This run uses the ASAP7 PDK with modified .lib files. The gates' delay, capacitance and power values were changed, so the results differ from those of the original ASAP7. The other PDK files (.lef, .gds, wire RC) are unchanged.

[src/rtl/sysid_read_master.sv]
// -----------------------------------------------------------------------------
// sysid_read_master
//
// Purpose:
//   Reads the two words of an Avalon-MM system ID peripheral and compares them
//   against expected values. Word address 0 holds the system ID and word
//   address 1 holds the build timestamp. One check sequence runs per accepted
//   start pulse. Results are held until the next accepted start.
//
// Optional feature:
//   SYSID_READ_MASTER_RETRY_EN - when defined, a sequence that ends with a
//   mismatch or a timeout is rerun once from the ID read. Busy stays high and
//   done is withheld until the retry finishes, so the outputs report the
//   retry's results. When undefined, every sequence makes exactly one pass.
//
// Parameters:
//   EXPECTED_ID        - system ID expected at word address 0
//   EXPECTED_TIMESTAMP - timestamp expected at word address 1
//   TIMEOUT_CYCLES     - maximum waitrequest stall cycles per read (0 = never)
//
// Ports:
//   clock            in   sole clock, rising edge
//   reset            in   asynchronous active-high reset
//   start            in   one-cycle pulse requesting a check sequence
//   busy             out  high while a sequence is in progress
//   done             out  one-cycle pulse at the end of a sequence
//   id_ok            out  last captured ID matched EXPECTED_ID
//   ts_ok            out  last captured timestamp matched EXPECTED_TIMESTAMP
//   timeout          out  last sequence was aborted by a stall timeout
//   captured_id      out  word read from address 0
//   captured_ts      out  word read from address 1
//   avm_address      out  Avalon-MM word address
//   avm_read         out  Avalon-MM read strobe
//   avm_waitrequest  in   Avalon-MM slave stall
//   avm_readdata     in   Avalon-MM read data
// -----------------------------------------------------------------------------
module sysid_read_master #(
   parameter logic [31:0] EXPECTED_ID        = 32'd0,
   parameter logic [31:0] EXPECTED_TIMESTAMP = 32'd1392009444,
   parameter logic [15:0] TIMEOUT_CYCLES     = 16'd1023
) (
   input  logic        clock,
   input  logic        reset,
   input  logic        start,
   output logic        busy,
   output logic        done,
   output logic        id_ok,
   output logic        ts_ok,
   output logic        timeout,
   output logic [31:0] captured_id,
   output logic [31:0] captured_ts,
   output logic        avm_address,
   output logic        avm_read,
   input  logic        avm_waitrequest,
   input  logic [31:0] avm_readdata
);

   localparam logic [1:0] IDLE   = 2'd0;
   localparam logic [1:0] RD_ID  = 2'd1;
   localparam logic [1:0] RD_TS  = 2'd2;
   localparam logic [1:0] FINISH = 2'd3;

   logic [1:0]  state_q,      state_d;
   logic [15:0] stall_q,      stall_d;
   logic        idOk_q,       idOk_d;
   logic        tsOk_q,       tsOk_d;
   logic        timeout_q,    timeout_d;
   logic [31:0] capturedId_q, capturedId_d;
   logic [31:0] capturedTs_q, capturedTs_d;
`ifdef SYSID_READ_MASTER_RETRY_EN
   logic        retried_q,    retried_d;
`endif

   logic [15:0] stallInc;
   logic        stallExpired;
   logic        retryNow;

   // Stall count after this cycle's stall. It saturates so that a disabled
   // timeout cannot wrap the counter back through small values.
   assign stallInc = (stall_q == 16'hFFFF) ? stall_q : (stall_q + 16'd1);

   // A stall cycle that brings the count up to the limit aborts the read, so
   // a read stalls for at most TIMEOUT_CYCLES cycles before the master gives up.
   assign stallExpired = (TIMEOUT_CYCLES != 16'd0) && avm_waitrequest &&
                         (stallInc == TIMEOUT_CYCLES);

   // Next-state logic. A read completes in any read-state cycle without
   // waitrequest; read data is sampled in that same cycle. The stall counter
   // is cleared whenever a read state is entered.
   always_comb begin
      state_d      = state_q;
      stall_d      = stall_q;
      idOk_d       = idOk_q;
      tsOk_d       = tsOk_q;
      timeout_d    = timeout_q;
      capturedId_d = capturedId_q;
      capturedTs_d = capturedTs_q;
      retryNow     = 1'b0;
`ifdef SYSID_READ_MASTER_RETRY_EN
      retried_d    = retried_q;
`endif

      case (state_q)
         IDLE: begin
            if (start) begin
               state_d   = RD_ID;
               stall_d   = 16'd0;
               idOk_d    = 1'b0;
               tsOk_d    = 1'b0;
               timeout_d = 1'b0;
`ifdef SYSID_READ_MASTER_RETRY_EN
               retried_d = 1'b0;
`endif
            end
         end

         RD_ID: begin
            if (avm_waitrequest) begin
               stall_d = stallInc;
               if (stallExpired) begin
                  timeout_d = 1'b1;
                  state_d   = FINISH;
               end
            end else begin
               capturedId_d = avm_readdata;
               idOk_d       = (avm_readdata == EXPECTED_ID);
               stall_d      = 16'd0;
               state_d      = RD_TS;
            end
         end

         RD_TS: begin
            if (avm_waitrequest) begin
               stall_d = stallInc;
               if (stallExpired) begin
                  timeout_d = 1'b1;
                  state_d   = FINISH;
               end
            end else begin
               capturedTs_d = avm_readdata;
               tsOk_d       = (avm_readdata == EXPECTED_TIMESTAMP);
               state_d      = FINISH;
            end
         end

         FINISH: begin
            state_d = IDLE;
`ifdef SYSID_READ_MASTER_RETRY_EN
            // A failed first pass reruns the whole sequence once. The captured
            // words are kept so an untried read still shows its last value.
            if (!retried_q && (!idOk_q || !tsOk_q || timeout_q)) begin
               retryNow  = 1'b1;
               retried_d = 1'b1;
               state_d   = RD_ID;
               stall_d   = 16'd0;
               idOk_d    = 1'b0;
               tsOk_d    = 1'b0;
               timeout_d = 1'b0;
            end
`endif
         end

         default: begin
            state_d = IDLE;
         end
      endcase
   end

   // State registers. The asynchronous reset returns the FSM to IDLE at once,
   // which also drops avm_read without waiting for a clock edge.
   always_ff @(posedge clock or posedge reset) begin
      if (reset) begin
         state_q      <= IDLE;
         stall_q      <= 16'd0;
         idOk_q       <= 1'b0;
         tsOk_q       <= 1'b0;
         timeout_q    <= 1'b0;
         capturedId_q <= 32'd0;
         capturedTs_q <= 32'd0;
`ifdef SYSID_READ_MASTER_RETRY_EN
         retried_q    <= 1'b0;
`endif
      end else begin
         state_q      <= state_d;
         stall_q      <= stall_d;
         idOk_q       <= idOk_d;
         tsOk_q       <= tsOk_d;
         timeout_q    <= timeout_d;
         capturedId_q <= capturedId_d;
         capturedTs_q <= capturedTs_d;
`ifdef SYSID_READ_MASTER_RETRY_EN
         retried_q    <= retried_d;
`endif
      end
   end

   // Bus strobes are decoded from the state register only, so they are low in
   // IDLE and FINISH and stay stable for as long as the slave stalls.
   assign avm_read    = (state_q == RD_ID) || (state_q == RD_TS);
   assign avm_address = (state_q == RD_TS);

   // The FINISH cycle that launches a retry is still part of the sequence.
   assign busy = (state_q == RD_ID) || (state_q == RD_TS) || retryNow;
   assign done = (state_q == FINISH) && !retryNow;

   assign id_ok       = idOk_q;
   assign ts_ok       = tsOk_q;
   assign timeout     = timeout_q;
   assign captured_id = capturedId_q;
   assign captured_ts = capturedTs_q;

endmodule

[config.mk]
export PLATFORM = asap7
export DESIGN_NAME = sysid_read_master
export DESIGN_NICKNAME = d
export VERILOG_FILES = /design/src/rtl/sysid_read_master.sv
export SDC_FILE = /design/constraint.sdc
export NUM_CORES = 1
export LEC_CHECK = 0
export BUFFER_PORTS_ARGS = -buffer_cell BUFx2_ASAP7_75t_R
export CORE_MARGIN = 1
export CORE_UTILIZATION = 35
export CORNER = TC
export DETAILED_ROUTE_END_ITERATION = 12
export GPL_ROUTABILITY_DRIVEN = 0
export MAX_ROUTING_LAYER = M5
export PLACE_DENSITY_LB_ADDON = 0.2
export REMOVE_ABC_BUFFERS = 1
export SLEW_MARGIN = 20
export SYNTH_ARGS = -nofsm -noshare
export SYNTH_HDL_FRONTEND = slang
export SYNTH_SLANG_ARGS = --single-unit
export TC_NLDM_LIB_FILES = /design/modified/asap7sc7p5t_AO_RVT_TT_nldm_211120.lib /design/modified/asap7sc7p5t_INVBUF_RVT_TT_nldm_220122.lib /design/modified/asap7sc7p5t_OA_RVT_TT_nldm_211120.lib /design/modified/asap7sc7p5t_SIMPLE_RVT_TT_nldm_211120.lib /design/modified/asap7sc7p5t_SEQ_RVT_TT_nldm_220123.lib
[constraint.sdc]
# times in ps, capacitances in fF
create_clock -name clock -period 350 [get_ports clock]
set_input_delay 17.5 -clock clock [delete_from_list [all_inputs] [get_ports clock]]
set_output_delay 17.5 -clock clock [all_outputs]
set_load 5 [all_outputs]
[asap7_excerpts/config.mk]
# From asap7/config.mk (excerpt)
# The design's config.mk overrides what is set with ?=.
export DONT_USE_CELLS          = *x1p*_ASAP7* *xp*_ASAP7*
export DONT_USE_CELLS          += SDF* ICG*
export IO_PLACER_H             ?= M4
export IO_PLACER_V             ?= M5
export PLACE_DENSITY ?= 0.60
export MIN_ROUTING_LAYER       ?= M2
export MIN_CLK_ROUTING_LAYER   ?= M4
export MAX_ROUTING_LAYER       ?= M7
[asap7_excerpts/tech.lef]
# From asap7/lef/asap7_tech_1x_201209.lef (excerpt)
LAYER M1
  TYPE ROUTING ;
  DIRECTION VERTICAL ;
  PITCH 0.036 ;
  WIDTH 0.018 ;
END M1
LAYER M2
  TYPE ROUTING ;
  DIRECTION HORIZONTAL ;
  WIDTH 0.018 ;
  PITCH 0.045 0.036 ;
END M2
LAYER M3
  TYPE ROUTING ;
  DIRECTION VERTICAL ;
  PITCH 0.036 ;
  WIDTH 0.018 ;
END M3
LAYER M4
  TYPE ROUTING ;
  DIRECTION HORIZONTAL ;
  PITCH 0.048 ;
  WIDTH 0.024 ;
END M4
LAYER M5
  TYPE ROUTING ;
  DIRECTION VERTICAL ;
  PITCH 0.048 ;
  WIDTH 0.024 ;
END M5
LAYER M6
  TYPE ROUTING ;
  DIRECTION HORIZONTAL ;
  PITCH 0.064 ;
  WIDTH 0.032 ;
END M6
LAYER M7
  TYPE ROUTING ;
  DIRECTION VERTICAL ;
  PITCH 0.064 ;
  WIDTH 0.032 ;
  TYPE ROUTING ;
  DIRECTION VERTICAL ;
END M7
# From asap7/lef/asap7sc7p5t_28_R_1x_220121a.lef (excerpt)
SITE asap7sc7p5t
  CLASS CORE ;
  SIZE 0.054 BY 0.270 ;
END asap7sc7p5t
[asap7_excerpts/setRC.tcl]
# From asap7/setRC.tcl (excerpt)
# kohm/um and fF/um, for estimates until the routed wires are extracted.
set_layer_rc -layer M2 -resistance 4.62311E-02 -capacitance 1.84542E-01
set_layer_rc -layer M3 -resistance 3.63251E-02 -capacitance 1.53955E-01
set_layer_rc -layer M4 -resistance 2.03083E-02 -capacitance 1.89434E-01
set_layer_rc -layer M5 -resistance 1.93005E-02 -capacitance 1.71593E-01
set_layer_rc -layer M6 -resistance 1.18619E-02 -capacitance 1.76146E-01
set_layer_rc -layer M7 -resistance 1.25311E-02 -capacitance 1.47030E-01
set_wire_rc -signal -resistance 3.23151E-02 -capacitance 1.73323E-01
set_wire_rc -clock -resistance 5.13971E-02 -capacitance 1.44549E-01
[asap7_excerpts/modified/cells.lib]
/* Modified .lib (not the original ASAP7 values) */
/* Excerpt of the modified library that the flow read. Cells: for some kinds of gate, the type with
   the most instances after synthesis of the first run. It also covers part of the worst setup path
   after synthesis of the first run. Delay tables are given for some arcs of that path, cut to the
   rows and columns near its slews and loads. Of an arc's conditions, only those that set its delay
   on the path are kept. The other tables are samples, cut to their first index points. All files
   have the units and conditions of the first. Everything else is left out. */
/* /design/modified/asap7sc7p5t_AO_RVT_TT_nldm_211120.lib (modified) */
library (asap7sc7p5t_AO_RVT_TT_nldm_211120) {
  delay_model : table_lookup;
  capacitive_load_unit (1,ff);
  leakage_power_unit : "1pW";
  time_unit : "1ps";
  voltage_unit : "1V";
  nom_voltage : 0.7;
  lu_table_template (delay_template_7x7_x1) {
    variable_1 : input_net_transition;
    variable_2 : total_output_net_capacitance;
  }
  cell (AO21x1_ASAP7_75t_R) {
    area : 0.08748;
    leakage_power () {
      value : 211.119;
    }
    pin (Y) {
      direction : output;
      function : "(A1 * A2) + (B)";
    }
    pin (A1) {
      direction : input;
      capacitance : 0.822917;
      rise_capacitance : 0.822917;
      fall_capacitance : 0.810269;
    }
    pin (A2) {
      direction : input;
      capacitance : 0.84363;
      rise_capacitance : 0.84363;
      fall_capacitance : 0.843023;
    }
    pin (B) {
      direction : input;
      capacitance : 0.844691;
      rise_capacitance : 0.835475;
      fall_capacitance : 0.844691;
    }
  }
  cell (AO32x1_ASAP7_75t_R) {
    area : 0.11664;
    pin (Y) {
      direction : output;
      function : "(A1 * A2 * A3) + (B1 * B2)";
      timing () {
        related_pin : "A3";
        timing_sense : positive_unate;
        timing_type : combinational;
        when : "(A1 * A2 * B1 * !B2)";
        cell_rise (delay_template_7x7_x1) {
          index_1 ("20, 40");
          index_2 ("0.72, 1.44");
          values ( \
            "27.3462, 31.327", \
            "30.5267, 34.5499" \
          );
        }
      }
    }
    pin (A1) {
      direction : input;
      capacitance : 0.743551;
      rise_capacitance : 0.737796;
      fall_capacitance : 0.743551;
    }
    pin (A2) {
      direction : input;
      capacitance : 0.616971;
      rise_capacitance : 0.616971;
      fall_capacitance : 0.611509;
    }
    pin (A3) {
      direction : input;
      capacitance : 0.688684;
      rise_capacitance : 0.688684;
      fall_capacitance : 0.682355;
    }
    pin (B1) {
      direction : input;
      capacitance : 0.655715;
      rise_capacitance : 0.655715;
      fall_capacitance : 0.655695;
    }
    pin (B2) {
      direction : input;
      capacitance : 0.593677;
      rise_capacitance : 0.593677;
      fall_capacitance : 0.585302;
    }
  }
}
/* /design/modified/asap7sc7p5t_INVBUF_RVT_TT_nldm_220122.lib (modified) */
library (asap7sc7p5t_INVBUF_RVT_TT_nldm_211120) {
  lu_table_template (delay_template_7x7_x1) {
    variable_1 : input_net_transition;
    variable_2 : total_output_net_capacitance;
  }
  cell (BUFx2_ASAP7_75t_R) {
    area : 0.0729;
    leakage_power () {
      value : 201.91;
    }
    pin (Y) {
      direction : output;
      function : "A";
    }
    pin (A) {
      direction : input;
      capacitance : 0.577021;
      rise_capacitance : 0.577021;
      fall_capacitance : 0.576968;
    }
  }
  cell (BUFx3_ASAP7_75t_R) {
    area : 0.08748;
    pin (Y) {
      direction : output;
      function : "A";
      timing () {
        related_pin : "A";
        timing_sense : positive_unate;
        timing_type : combinational;
        cell_fall (delay_template_7x7_x1) {
          index_1 ("20, 40");
          index_2 ("5.76, 11.52, 23.04");
          values ( \
            "20.4201, 25.1676, 34.4281", \
            "25.1251, 30.0142, 39.1874" \
          );
        }
      }
    }
    pin (A) {
      direction : input;
      capacitance : 0.679957;
      rise_capacitance : 0.679957;
      fall_capacitance : 0.679931;
    }
  }
  cell (INVx1_ASAP7_75t_R) {
    area : 0.04374;
    leakage_power () {
      value : 94.1322;
    }
    pin (Y) {
      direction : output;
      function : "!A";
      timing () {
        related_pin : "A";
        timing_sense : negative_unate;
        timing_type : combinational;
        cell_rise (delay_template_7x7_x1) {
          index_1 ("5, 10, 20");
          index_2 ("0.72, 1.44, 2.88");
          values ( \
            "8.35765, 11.9079, 18.8464", \
            "10.5262, 14.0552, 20.9486", \
            "14.0278, 18.475, 25.6092" \
          );
        }
      }
    }
    pin (A) {
      direction : input;
      capacitance : 0.700519;
      rise_capacitance : 0.700519;
      fall_capacitance : 0.700201;
    }
  }
}
/* /design/modified/asap7sc7p5t_OA_RVT_TT_nldm_211120.lib (modified) */
library (asap7sc7p5t_OA_RVT_TT_nldm_211120) {
  lu_table_template (delay_template_7x7_x1) {
    variable_1 : input_net_transition;
    variable_2 : total_output_net_capacitance;
  }
  power_lut_template (power_template_7x7_x1) {
    variable_1 : input_transition_time;
    variable_2 : total_output_net_capacitance;
  }
  cell (OA21x2_ASAP7_75t_R) {
    area : 0.10206;
    leakage_power () {
      value : 204.495;
    }
    pin (Y) {
      direction : output;
      function : "(A1 * B) + (A2 * B)";
      internal_power () {
        related_pin : "B";
        when : "(!A1 * A2)";
        rise_power (power_template_7x7_x1) {
          index_1 ("5, 10");
          index_2 ("1.44, 2.88");
          values ( \
            "0.19566, 0.205116", \
            "0.191489, 0.200659" \
          );
        }
      }
    }
    pin (A1) {
      direction : input;
      capacitance : 0.793198;
      rise_capacitance : 0.782417;
      fall_capacitance : 0.793198;
    }
    pin (A2) {
      direction : input;
      capacitance : 0.836394;
      rise_capacitance : 0.835011;
      fall_capacitance : 0.836394;
    }
    pin (B) {
      direction : input;
      capacitance : 0.818895;
      rise_capacitance : 0.818895;
      fall_capacitance : 0.808109;
    }
  }
  cell (OAI22x1_ASAP7_75t_R) {
    area : 0.1458;
    pin (Y) {
      direction : output;
      function : "(!A1 * !A2) + (!B1 * !B2)";
      timing () {
        related_pin : "B2";
        timing_sense : negative_unate;
        timing_type : combinational;
        when : "(A1 * A2 * !B1)";
        cell_rise (delay_template_7x7_x1) {
          index_1 ("10, 20, 40, 80");
          index_2 ("0.72, 1.44");
          values ( \
            "13.3593, 16.1848", \
            "16.572, 19.4184", \
            "21.5687, 25.2197", \
            "28.4739, 33.2451" \
          );
        }
      }
    }
    pin (A1) {
      direction : input;
      capacitance : 1.53049;
      rise_capacitance : 1.50753;
      fall_capacitance : 1.53049;
    }
    pin (A2) {
      direction : input;
      capacitance : 1.72773;
      rise_capacitance : 1.72773;
      fall_capacitance : 1.72499;
    }
    pin (B1) {
      direction : input;
      capacitance : 1.39961;
      rise_capacitance : 1.39721;
      fall_capacitance : 1.39961;
    }
    pin (B2) {
      direction : input;
      capacitance : 1.60416;
      rise_capacitance : 1.60416;
      fall_capacitance : 1.58201;
    }
  }
}
/* /design/modified/asap7sc7p5t_SIMPLE_RVT_TT_nldm_211120.lib (modified) */
library (asap7sc7p5t_SIMPLE_RVT_TT_nldm_211120) {
  lu_table_template (delay_template_7x7_x1) {
    variable_1 : input_net_transition;
    variable_2 : total_output_net_capacitance;
  }
  power_lut_template (power_template_7x7_x1) {
    variable_1 : input_transition_time;
    variable_2 : total_output_net_capacitance;
  }
  cell (AND2x2_ASAP7_75t_R) {
    area : 0.08748;
    leakage_power () {
      value : 209.7;
    }
    pin (Y) {
      direction : output;
      function : "(A * B)";
    }
    pin (A) {
      direction : input;
      capacitance : 0.492993;
      rise_capacitance : 0.492993;
      fall_capacitance : 0.479505;
    }
    pin (B) {
      direction : input;
      capacitance : 0.536848;
      rise_capacitance : 0.536546;
      fall_capacitance : 0.536848;
    }
  }
  cell (AND5x1_ASAP7_75t_R) {
    area : 0.11664;
    pin (Y) {
      direction : output;
      function : "(A * B * C * D * E)";
      timing () {
        related_pin : "A";
        timing_sense : positive_unate;
        timing_type : combinational;
        cell_rise (delay_template_7x7_x1) {
          index_1 ("20, 40");
          index_2 ("5.76, 11.52");
          values ( \
            "61.9905, 86.9551", \
            "67.6497, 92.6312" \
          );
        }
      }
    }
    pin (A) {
      direction : input;
      capacitance : 0.525763;
      rise_capacitance : 0.523814;
      fall_capacitance : 0.525763;
    }
    pin (B) {
      direction : input;
      capacitance : 0.477015;
      rise_capacitance : 0.477015;
      fall_capacitance : 0.46612;
    }
    pin (C) {
      direction : input;
      capacitance : 0.476069;
      rise_capacitance : 0.476069;
      fall_capacitance : 0.463984;
    }
    pin (D) {
      direction : input;
      capacitance : 0.477536;
      rise_capacitance : 0.477536;
      fall_capacitance : 0.464372;
    }
    pin (E) {
      direction : input;
      capacitance : 0.515124;
      rise_capacitance : 0.515124;
      fall_capacitance : 0.500937;
    }
  }
  cell (NAND2x1_ASAP7_75t_R) {
    area : 0.08748;
    leakage_power () {
      value : 204.368;
    }
    pin (Y) {
      direction : output;
      function : "(!A) + (!B)";
      timing () {
        related_pin : "A";
        timing_sense : negative_unate;
        timing_type : combinational;
        cell_rise (delay_template_7x7_x1) {
          index_1 ("5, 10, 20");
          index_2 ("0.72, 1.44, 2.88");
          values ( \
            "14.3204, 18.411, 26.3895", \
            "16.6876, 20.9125, 28.8644", \
            "21.736, 25.8812, 33.9316" \
          );
        }
      }
      internal_power () {
        related_pin : "B";
        rise_power (power_template_7x7_x1) {
          index_1 ("5, 10, 20");
          index_2 ("0.72, 1.44");
          values ( \
            "0.370339, 0.385071", \
            "0.35577, 0.367312", \
            "0.341357, 0.350139" \
          );
        }
      }
    }
    pin (A) {
      direction : input;
      capacitance : 1.0694;
      rise_capacitance : 1.0694;
      fall_capacitance : 1.03029;
    }
    pin (B) {
      direction : input;
      capacitance : 1.06956;
      rise_capacitance : 1.06795;
      fall_capacitance : 1.06956;
    }
  }
  cell (NOR2x1_ASAP7_75t_R) {
    area : 0.08748;
    leakage_power () {
      value : 114.067;
    }
    pin (Y) {
      direction : output;
      function : "(!A * !B)";
      timing () {
        related_pin : "A";
        timing_sense : negative_unate;
        timing_type : combinational;
        cell_rise (delay_template_7x7_x1) {
          index_1 ("5, 10");
          index_2 ("0.72, 1.44, 2.88");
          values ( \
            "8.73638, 11.3774, 16.5801", \
            "10.1517, 12.8136, 18.0434" \
          );
        }
      }
    }
    pin (A) {
      direction : input;
      capacitance : 0.991346;
      rise_capacitance : 0.954106;
      fall_capacitance : 0.991346;
    }
    pin (B) {
      direction : input;
      capacitance : 1.00701;
      rise_capacitance : 1.00701;
      fall_capacitance : 1.00456;
    }
  }
  cell (OR3x1_ASAP7_75t_R) {
    area : 0.08748;
    pin (Y) {
      direction : output;
      function : "(A) + (B) + (C)";
      timing () {
        related_pin : "A";
        timing_sense : positive_unate;
        timing_type : combinational;
        cell_fall (delay_template_7x7_x1) {
          index_1 ("10, 20, 40");
          index_2 ("1.44, 2.88");
          values ( \
            "38.8881, 46.4669", \
            "42.5509, 50.1206", \
            "49.6591, 57.3106" \
          );
        }
      }
    }
    pin (A) {
      direction : input;
      capacitance : 0.65066;
      rise_capacitance : 0.65066;
      fall_capacitance : 0.648353;
    }
    pin (B) {
      direction : input;
      capacitance : 0.608368;
      rise_capacitance : 0.595917;
      fall_capacitance : 0.608368;
    }
    pin (C) {
      direction : input;
      capacitance : 0.608683;
      rise_capacitance : 0.59507;
      fall_capacitance : 0.608683;
    }
  }
  cell (OR4x1_ASAP7_75t_R) {
    area : 0.10206;
    leakage_power () {
      value : 120.805;
    }
    pin (Y) {
      direction : output;
      function : "(A) + (B) + (C) + (D)";
    }
    pin (A) {
      direction : input;
      capacitance : 0.655793;
      rise_capacitance : 0.655793;
      fall_capacitance : 0.651748;
    }
    pin (B) {
      direction : input;
      capacitance : 0.60704;
      rise_capacitance : 0.595181;
      fall_capacitance : 0.60704;
    }
    pin (C) {
      direction : input;
      capacitance : 0.602555;
      rise_capacitance : 0.590732;
      fall_capacitance : 0.602555;
    }
    pin (D) {
      direction : input;
      capacitance : 0.623955;
      rise_capacitance : 0.610271;
      fall_capacitance : 0.623955;
    }
  }
  cell (TIEHIx1_ASAP7_75t_R) {
    area : 0.04374;
    leakage_power () {
      value : 1.18372;
    }
    pin (H) {
      direction : output;
      function : "1";
    }
  }
  cell (XNOR2x1_ASAP7_75t_R) {
    area : 0.17496;
    leakage_power () {
      value : 415.903;
    }
    pin (Y) {
      direction : output;
      function : "(A * B) + (!A * !B)";
      timing () {
        related_pin : "A";
        timing_sense : positive_unate;
        timing_type : combinational;
        when : "B";
        cell_rise (delay_template_7x7_x1) {
          index_1 ("5, 10");
          index_2 ("0.72, 1.44, 2.88");
          values ( \
            "24.969, 27.7838, 32.2753", \
            "26.8285, 29.5195, 34.1142" \
          );
        }
      }
    }
    pin (A) {
      direction : input;
      capacitance : 1.99062;
      rise_capacitance : 1.94713;
      fall_capacitance : 1.99062;
    }
    pin (B) {
      direction : input;
      capacitance : 1.98642;
      rise_capacitance : 1.97213;
      fall_capacitance : 1.98642;
    }
  }
}
/* /design/modified/asap7sc7p5t_SEQ_RVT_TT_nldm_220123.lib (modified) */
library (asap7sc7p5t_SEQ_RVT_TT_nldm_220123) {
  lu_table_template (delay_template_7x7) {
    variable_1 : input_net_transition;
    variable_2 : total_output_net_capacitance;
  }
  power_lut_template (passive_power_template_7x1) {
    variable_1 : input_transition_time;
  }
  cell (DFFASRHQNx1_ASAP7_75t_R) {
    area : 0.37908;
    leakage_power () {
      value : 675.219;
    }
    pin (QN) {
      direction : output;
      function : "IQN";
      timing () {
        related_pin : "CLK";
        timing_sense : non_unate;
        timing_type : rising_edge;
        cell_fall (delay_template_7x7) {
          index_1 ("5, 10");
          index_2 ("2.88, 5.76");
          values ( \
            "73.2655, 87.9034", \
            "75.1505, 89.7882" \
          );
        }
      }
    }
    pin (CLK) {
      direction : input;
      capacitance : 0.481415;
      rise_capacitance : 0.481415;
      fall_capacitance : 0.47954;
      internal_power () {
        when : "(!D * !RESETN * !SETN * !QN)";
        rise_power (passive_power_template_7x1) {
          index_1 ("5, 10, 20");
          values ( \
            "0.448584, 0.443701, 0.435503" \
          );
        }
      }
    }
    pin (D) {
      direction : input;
      capacitance : 0.584146;
      rise_capacitance : 0.584146;
      fall_capacitance : 0.581105;
    }
    pin (RESETN) {
      direction : input;
      capacitance : 0.769382;
      rise_capacitance : 0.769382;
      fall_capacitance : 0.766817;
    }
    pin (SETN) {
      direction : input;
      capacitance : 1.12263;
      rise_capacitance : 1.12033;
      fall_capacitance : 1.12263;
    }
    ff (IQN,IQNN) {
      clear : "!SETN";
      clocked_on : "CLK";
      next_state : "!D";
      preset : "!RESETN";
    }
  }
}
The following results are with the modified .lib, not the original.
Word-level counts from Yosys, hierarchy flattened. Index checks and enable logic that the tools add are counted.

Bits in registers: 85. Output and inout port bits: 71. Input port bits: 36.

Multiplexer cells: 18. Eq/ne operators: 12. $add $sub $neg: 1. Bitwise logic cells: 1. Reduce and logical (&&, ||, !) cells: 15.

Operator list (number): two-way mux 16 bit (4); one-hot mux 16 bit (3 select lines) (1); equality test 32 x 31 -> 1 bit (second input constant) (1); logical NOT 32 bit (1); adder 16 x 1 -> 16 bit (second input constant) (1); equality test 16 x 10 -> 1 bit (second input constant) (1); equality test 16 bit (second input constant) (1); AND reduction 3 bit (3); two-way mux 2 bit (4); one-hot mux 2 bit (4 select lines) (1); inequality test 2 x 1 -> 1 bit (second input constant) (3); inequality test 2 bit (second input constant) (3); one-hot mux 1 bit (2 select lines) (3); nonzero test 2 bit (3); two-way mux 1 bit (5); equality test 2 bit (second input constant) (2); AND reduction 2 bit (2); AND reduction 4 bit (1); nonzero test 3 bit (1); equality test 2 x 1 -> 1 bit (second input constant) (1); logical NOT 2 bit (1); OR reduction 2 bit (1); logical AND 1 bit (1); logical OR 1 bit (1); NOT 1 bit (1).

Depth between registers and ports, before layout. Gate-level depths: netlist of the first run.

Word-level depth: 7. Depth in mapped cells: 7. Mapped depth without buffers: 5.

Least setup slack after synthesis of the first run. No wires, ideal clock.

Path kind: flip-flop to flip-flop. Start point: register stall_q[1]. End point: register timeout_q, in the netlist timeout. Library setup time: 25.8 ps. Path slack: -10.9 ps. Arrival time: 335.1 ps. Path buffers: 2. Period minus slack after synthesis: 360.9 ps. Cell stages (with the launch flop): 8. Required time: 324.2 ps. Cells stage by stage: DFFASRHQNx1 > OR5x1 > BUFx3 > OR3x1 > BUFx3 > OAI22x1 > AND5x1 > AO32x1.

Cells in the longest elaborated chain, start to end: 6. Elaborated cells on any way between the ends: 7. Classes of those cells: add/sub (1); eq/ne (3); mux (1); reduce/logical (2).

Ends and longest elaborated chain: start, declared (line 64) `logic [15:0] stall_q, stall_d;`; start signal, assigned (line 185) `stall_q <= stall_d;`; adder 16 x 1 -> 16 bit or equality test 16 bit (tied branches) (line 80) `assign stallInc = (stall_q == 16'hFFFF) ? stall_q : (stall_q + 16'd1);`; two-way mux 16 bit (*) (line 80); equality test 16 x 10 -> 1 bit (*) (line 85) `(stallInc == TIMEOUT_CYCLES);`; logical AND 1 bit (*) (line 84) `assign stallExpired = (TIMEOUT_CYCLES != 16'd0) && avm_waitrequest &&`; inequality test 2 x 1 -> 1 bit (no source line) (*); AND reduction 4 bit (no source line) (*); end signal, assigned (line 188) `timeout_q <= timeout_d;`; end, declared (line 67) `logic timeout_q, timeout_d;`.

Mark *: on every way between the ends. The rest lies on a longest branch, timed or not. A chain may end at the register's enable or synchronous reset.

Final worst setup path of the first run.
Start point: register stall_q[4]. End point: register timeout_q, in the netlist timeout.

Same word-level chain as after synthesis.

Cells and area after synthesis of the first run, for the excerpt's cell types.
Cells by type: DFFASRHQNx1 (number 85, total area 32.222 um^2); INVx1 (number 82, total area 3.587 um^2); OA21x2 (number 75, total area 7.654 um^2); NAND2x1 (number 68, total area 5.949 um^2); BUFx2 (number 21, total area 1.531 um^2); OR4x1 (number 15, total area 1.531 um^2); AO21x1 (number 11, total area 0.962 um^2); OR3x1 (number 10, total area 0.875 um^2); OAI22x1 (number 8, total area 1.166 um^2); AO32x1 (number 6, total area 0.700 um^2); AND2x2 (number 6, total area 0.525 um^2); NOR2x1 (number 6, total area 0.525 um^2); BUFx3 (number 3, total area 0.262 um^2); XNOR2x1 (number 2, total area 0.350 um^2); AND5x1 (number 2, total area 0.233 um^2); TIEHIx1 (number 1, total area 0.044 um^2); types not in the excerpt (14) (number 38, total area 4.607 um^2); all cells (number 439, total area 62.723 um^2).

Worst setup path after synthesis of the first run, arc by arc. No wires, ideal clock.

Path kind: flip-flop to flip-flop. Launch clock arrival: 0.0 ps.

Arcs: DFFASRHQNx1 (arc CLK -> QN, transitions rise -> fall, slew at the input 0.0 ps, fanout 6, load 5.65 fF, arc delay 85.5 ps, arrival at the output 85.5 ps); OR5x1 (arc B -> Y, transitions fall -> fall, slew at the input 60.8 ps, fanout 1, load 0.68 fF, arc delay 66.1 ps, arrival at the output 151.5 ps); BUFx3 (arc A -> Y, transitions fall -> fall, slew at the input 21.2 ps, fanout 10, load 9.14 fF, arc delay 23.5 ps, arrival at the output 175.0 ps); OR3x1 (arc A -> Y, transitions fall -> fall, slew at the input 18.2 ps, fanout 2, load 1.68 fF, arc delay 43.2 ps, arrival at the output 218.2 ps); BUFx3 (arc A -> Y, transitions fall -> fall, slew at the input 23.7 ps, fanout 10, load 10.36 fF, arc delay 25.1 ps, arrival at the output 243.3 ps); OAI22x1 (arc B2 -> Y, transitions fall -> rise, slew at the input 20.2 ps, fanout 1, load 0.52 fF, arc delay 15.8 ps, arrival at the output 259.1 ps); AND5x1 (arc A -> Y, transitions rise -> rise, slew at the input 20.4 ps, fanout 3, load 2.37 fF, arc delay 47.4 ps, arrival at the output 306.5 ps); AO32x1 (arc A3 -> Y, transitions rise -> rise, slew at the input 32.5 ps, fanout 1, load 0.58 fF, arc delay 28.6 ps, arrival at the output 335.1 ps).

Arrival time: 335.1 ps. Required time: 324.2 ps. Path slack: -10.9 ps.

The following results are with the modified .lib, not the original.
==> impl_metrics.csv, run 1 <==
group,metric,value,unit
sta,worst_slack,10.4,ps
die,top_level_ports,107,
cts,root_buffer,"BUFx4_ASAP7_75t_R",
worst_setup_path,worst-r2r-cell-count,6,
worst_setup_path,worst-path-stages,6,
cts,cts.repair_timing.setup_buffer_count,0,
sta,worst_slew_pin_slew,188,ps
synth,synth.cell_area,62.7,µm²
synth,avgSynthCellArea,0.143,µm²
synth,yosys_register_bits,85,
sta,setup_viol_count_final,0,
worst_setup_path,reg2reg_slack,10,ps
finish,n_antenna_cell,0,
worst_setup_path,worst_r2r_endpoint,"timeout",
synth,synthDistinctLibCells,30,
routing,remaining_routing_drc_violations,0,
power_and_ir_drop,static_leakage,104,nW
finish,finalCoreUtilization,0.478,
worst_setup_path,crit_path_max_fanout,9,
cts,clkSinkCount,85,
cts,insertion_delay,47,ps
sta,maxSlewViolCount,0,
global_routing,grt_max_degree,64,
cts,cts_buffers,9,
run,cap_viol_max_count,0,
finish,multiInputGateArea,25.0,µm²
synth,syn-instance-count,439,
placement,place.port_buffers,106,
finish,finalNetCount,738,
placement,place.detailed.hpwl,1.00,mm
finish,final-seq-area,32.2,µm²
worst_setup_path,worstPathBufferInverterCount,1,
routing,detail_route.wl_per_cell,1.76,µm
routing,wl_m3,658,µm
worst_setup_path,critPathRequiredTime,391,ps
cts,tritoncts,"done",
routing,wl_m2,557,µm
synth,synth_xor_area_frac,0.0132,
worst_setup_path,reg2reg_from,"stall_q[4]",
routing,final_antenna_net_count,0,
synth,synth_compound_gate_area_share,0.199,
die,num_rows,49,
synth,synth.area.top_cells,"DFFASRHQNx1_ASAP7_75t_R, OA21x2_ASAP7_75t_R, NAND2x1_ASAP7_75t_R",
sta,timing.final.crit_period,340,ps
finish,filler_cell_count,908,
power_and_ir_drop,pwr-share-seq,0.397,
power_and_ir_drop,vdd_ir_drop_max,5.41,mV
finish,area_delta_synth_final,34.4,%
power_and_ir_drop,power.share.clock,0.124,
finish,mostFrequentLayoutCell,"BUFx2_ASAP7_75t_R",
run_status,run_status,"complete, no violations",
worst_setup_path,crit_path_start,"stall_q[4]",
worst_setup_path,worstPathCellList,"OR5x1 > BUFx6f > OR4x1 > AO32x1 > AND5x1 > AO32x1",
cts,clk_path_buf_depth,2,
synth,yosys.area_share.simple,0.186,
power_and_ir_drop,power-per-cell-area,24400,mW/mm²
finish,drive_above_1_share,0.427,
power_and_ir_drop,internal-power,0.00135,W
finish,layout.cells.most_common_list,"BUFx2_ASAP7_75t_R, DFFASRHQNx1_ASAP7_75t_R, TIEHIx1_ASAP7_75t_R",
global_routing,grt.overflow.total,0,
worst_setup_path,timing.critical_path.to,"timeout",
worst_setup_path,crit_family,"simple AND/OR/NAND/NOR gates",
sta,post-route-period-util,0.970,
placement,dp_worst_setup_slack,17.2,ps
synth,post_synth_fa_ha_maj_area_fraction,0,
worst_setup_path,timing.critical_path.slowest_stage_cell,"OR5x1_ASAP7_75t_R",
global_routing,first_global_vias,4543,
worst_setup_path,slowest_delay,75,ps
cts,post_cts_clock_slew_at_the_launch_and_capture_registers_of_the_worst_setup_and_hold_paths,21,ps
power_and_ir_drop,swShare,0.344,
synth,yosysTopAreaCellShare,0.514,
die,die_width,15.4,µm
global_routing,grt_first_pass_wirelength,2.27,mm
sta,max_clock_freq,2940,MHz
routing,wl_m4,141,µm
routing,viasPerCell,6.03,
power_and_ir_drop,power.switching,0.000709,W
cts,cts_hold_buf,43,
synth,seq_area_frac_synth,0.514,
routing,drt_wl_total,1.42,mm
sta,setup-tns-final,0,ps
routing,drtIter0Drc,158,
routing,num_vias,4854,
sta,final-hold-violation-count,0,
sta,worst_hold_slack,0.316,ps
cts,htreeDepth,3,
die,core_ar,176,µm²
synth,synth_warnings,1,
die,die-height,15.4,µm
worst_setup_path,endpoint_kind,"flip-flop",
worst_setup_path,crit_arrival,380,ps
synth,synth_comb_area_leader,"compound AO/OA/AOI/OAI gates",
min_path,min-delay-path-class,"in2async",
cts,cts.repair.resized,0,
worst_setup_path,timing.critical_path.from_type,"flip-flop",
worst_setup_path,cp_common_cell,"AO32x1_ASAP7_75t_R",
sta,relSlewSlack,0.414,
worst_setup_path,critical_path_class,"reg2reg",
global_routing,track_usage,0.0975,
sta,final.setup_skew,3.51,ps
synth,post-synth-top-area-cell,"DFFASRHQNx1_ASAP7_75t_R",
routing,detailedRoute.firstPassIterationCount,4,
sta,grt_setup_unrepaired,"false",
die,die_area,237,µm²
power_and_ir_drop,share_comb_of_total_power,0.479,
die,initial_core_util,0.355,
[how the worst min path moves through the flow]
stage / start / end / slack [ps] / depth (start not counted)
2_1_floorplan: avm_readdata[0] / captured_id[0] / 27 / 1
3_3_place_gp: avm_readdata[31] / captured_ts[31] / 43 / 2
3_5_place_dp: avm_readdata[15] / captured_id[15] / 42 / 2
4_1_cts: avm_readdata[18] / captured_ts[18] / 0.1 / 3
5_1_grt: avm_readdata[4] / captured_ts[4] / 0.1 / 3
6_report: reset / captured_ts[0] / 0.3 / 2
[through the flow]
step	area (µm²)	std cells	total power [W]
after global placement	77.9	730	0.00180
after detailed placement	77.9	730	0.00180
after global routing	84.3	805	0.00212
final	84.3	805	0.00206
after CTS	83.2	789	0.00206
after floorplan	64.5	498	0.00158
[cell usage after synthesis, drive strengths merged]
cell and number:
AND5 2, AO21 11, OR3 10, OAI21 8, NAND3 1, OA21 75
INV 82, XNOR2 4, OA211 3, NOR3 2, AOI21 4, NOR2 6
DFFASRHQN 85, AO32 6, NAND2 69, OR5 4, AND2 6, XOR2 1
TIEHI 1, AND3 2, OA31 1, OR4 15, AND4 5, OAI22 8
OR2 3, BUF 25
[area by class of cell]
cell class / count / share of cell area
Tap cell: 98 / 0.0339
Multi-Input combinational cell: 246 / 0.296
Inverter: 82 / 0.0429
Sequential cell: 85 / 0.382
Clock buffer: 13 / 0.0226
Tie cell: 85 / 0.0441
Clock inverter: 3 / 0.00259
Timing Repair Buffer: 193 / 0.176
[routing by layer]
layer  GRT usage  part of all wire
M2         0.180              0.39
M3         0.141              0.46
M4        0.0238             0.099
M5        0.0245             0.044
M6             -                 0
M7             -                 0
[kinds of logic (layout without fill, tap and decap cells)]
group	after synthesis	after routing
compound gates	116	116
xor+xnor	5	5
buf+inv	107	291
flops	85	85
other cells	1	85
simple gates	125	125
[registers in the layout, indices dropped and copies added, names as in the netlist]
register and count:
state_q 2, captured_ts 32, stall_q 16, ts_ok 1, id_ok 1, timeout 1
captured_id 32
[power groups by stage]
| stage | logic, W | registers, W | clock network (W) |
|---|---|---|---|
| 6_report | 0.000987 | 0.000817 | 0.000255 |
| 5_1_grt | 0.00102 | 0.000825 | 0.000266 |
| 4_1_cts | 0.000988 | 0.000818 | 0.000257 |
| 3_5_place_dp | 0.000974 | 0.000831 | 0 |
| 3_3_place_gp | 0.000972 | 0.000830 | 0 |
| 2_1_floorplan | 0.000747 | 0.000836 | 0 |
Note: power is estimated with default switching activity, not from simulation.
==> run 2: changes to the inputs <==
==> constraint.sdc (replaced) <==
# times in ps, capacitances in fF
create_clock -name clock -period 350 [get_ports clock]
set_input_delay 35 -clock clock [delete_from_list [all_inputs] [get_ports clock]]
set_output_delay 35 -clock clock [all_outputs]
set_load 5 [all_outputs]
The following results are with the modified .lib, not the original.
==> run 2 against run 1 <==
Effect of this change:
- core utilization is 2.5 points lower
- via count down 5.7%
- critical path depth did not move
- critical path type unchanged
- critical endpoint unchanged
==> impl_metrics.csv, run 2 (synthesis gave the netlist of run 1 again) <==
group,metric,value,unit
worst_setup_path,crit_arrival,378,ps
finish,filler_cell_count,960,
routing,wl_m4,106,µm
cts,cts_hold_buf,0,
sta,relSlewSlack,0.500,
routing,detailedRoute.firstPassIterationCount,3,
sta,worst_hold_slack,2.30,ps
global_routing,grt_first_pass_wirelength,2.13,mm
sta,final-hold-violation-count,0,
placement,dp_worst_setup_slack,19.2,ps
routing,wl_m3,604,µm
cts,cts.repair.resized,0,
sta,timing.final.crit_period,335,ps
finish,layout.cells.non_filler,747,
routing,detail_route.wl_per_cell,1.82,µm
finish,n_antenna_cell,0,
worst_setup_path,critical_path_class,"reg2reg",
cts,root_buffer,"BUFx4_ASAP7_75t_R",
routing,drtIter0Drc,154,
finish,final-seq-area,32.2,µm²
finish,multiInputGateArea,25.0,µm²
die,die_area,237,µm²
power_and_ir_drop,static_leakage,97.9,nW
finish,drive_above_1_share,0.376,
worst_setup_path,reg2reg_from,"stall_q[3]",
worst_setup_path,reg2reg_slack,15,ps
die,top_level_ports,107,
cts,cts_buffers,9,
cts,tritoncts,"done",
run_status,run_status,"complete, no violations",
sta,max_clock_freq,2980,MHz
die,num_rows,49,
cts,clk_path_buf_depth,2,
finish,mostFrequentLayoutCell,"BUFx2_ASAP7_75t_R",
power_and_ir_drop,power-per-cell-area,25200,mW/mm²
run,cap_viol_max_count,0,
die,initial_core_util,0.355,
cts,insertion_delay,47,ps
die,die-height,15.4,µm
routing,remaining_routing_drc_violations,0,
cts,post_cts_clock_slew_at_the_launch_and_capture_registers_of_the_worst_setup_and_hold_paths,21,ps
finish,area_delta_synth_final,27.5,%
sta,post-route-period-util,0.957,
routing,drt_wl_total,1.36,mm
worst_setup_path,worst-r2r-cell-count,6,
routing,final_antenna_net_count,0,
finish,finalNetCount,680,
cts,htreeDepth,3,
finish,finalCoreUtilization,0.453,
sta,worst_slew_pin_slew,160,ps
placement,numPlacedInstances,730,
worst_setup_path,timing.critical_path.from_type,"flip-flop",
sta,setup_viol_count_final,0,
power_and_ir_drop,vdd_ir_drop_max,5.34,mV
placement,place.port_buffers,106,
power_and_ir_drop,post-layout-total-power,0.00202,W
min_path,min-delay-path-class,"in2async",
worst_setup_path,worst_r2r_endpoint,"timeout",
sta,grt_setup_unrepaired,"false",
global_routing,first_global_vias,4220,
routing,num_vias,4577,
global_routing,track_usage,0.0922,
sta,maxSlewViolCount,0,
sta,worst_slack,14.9,ps
die,die_width,15.4,µm
finish,layout.cells.most_common_list,"BUFx2_ASAP7_75t_R, DFFASRHQNx1_ASAP7_75t_R, TIEHIx1_ASAP7_75t_R",
worst_setup_path,endpoint_kind,"flip-flop",
worst_setup_path,crit_path_max_fanout,9,
sta,final.setup_skew,2.88,ps
global_routing,grt_max_degree,64,
placement,place.detailed.hpwl,995,µm
cts,clkSinkCount,85,
cts,cts.repair_timing.setup_buffer_count,0,
worst_setup_path,critPathRequiredTime,393,ps
global_routing,grt.overflow.total,0,
routing,wl_m2,576,µm
routing,viasPerCell,6.13,
die,core_ar,176,µm²
==> run 2: worst max path at each step <==
| stage | endpoint | from | slack (ps) | depth (start not counted) |
|---|---|---|---|---|
| floorplan | ts_ok | state_q[0] | -331 | 5 |
| global placement | timeout | stall_q[4] | 23 | 6 |
| detailed placement | timeout | stall_q[3] | 19 | 6 |
| CTS | timeout | stall_q[3] | 16 | 6 |
| global route | timeout | stall_q[3] | 6 | 6 |
| finish | timeout | stall_q[3] | 15 | 6 |
==> run 2: metal layers <==
layer,share of wire,up-vias,track usage
M5,0.050,0,0.0263
M2,0.42,2544,0.177
M3,0.45,223,0.128
M4,0.078,62,0.0190
M7,0,-,-
M6,0,0,-
M1,-,1748,-
==> run 2: layout make-up <==
| type | count | area share |
|---|---|---|
| inverter | 82 | 0.0452 |
| sequential | 85 | 0.403 |
| tap | 98 | 0.0357 |
| timing repair buffer | 135 | 0.136 |
| clock buffer | 10 | 0.0155 |
| clock inverter | 6 | 0.00602 |
| multi-input combinational | 246 | 0.312 |
| tie | 85 | 0.0465 |
==> run 2: metrics by stage <==
step,area [µm²],TNS [ps]
2_1_floorplan,64.5,-18163
3_3_place_gp,78.1,0
3_5_place_dp,78.1,0
4_1_cts,79.9,0
5_1_grt,79.9,0
6_report,79.9,0
==> run 2: report_power, final <==
part | switching, W | internal (W)
sequential | 0.0000867 | 0.000731
clock | 0.000112 | 0.000104
combinational | 0.000513 | 0.000470
==> run 2: critical path: stages, from the launching register on <==
cell	delay (ps)
DFFASRHQNx1_ASAP7_75t_R	70
OR5x1_ASAP7_75t_R	74
BUFx6f_ASAP7_75t_R	21
OR4x1_ASAP7_75t_R	47
AO32x1_ASAP7_75t_R	40
AND5x1_ASAP7_75t_R	38
AO32x1_ASAP7_75t_R	38
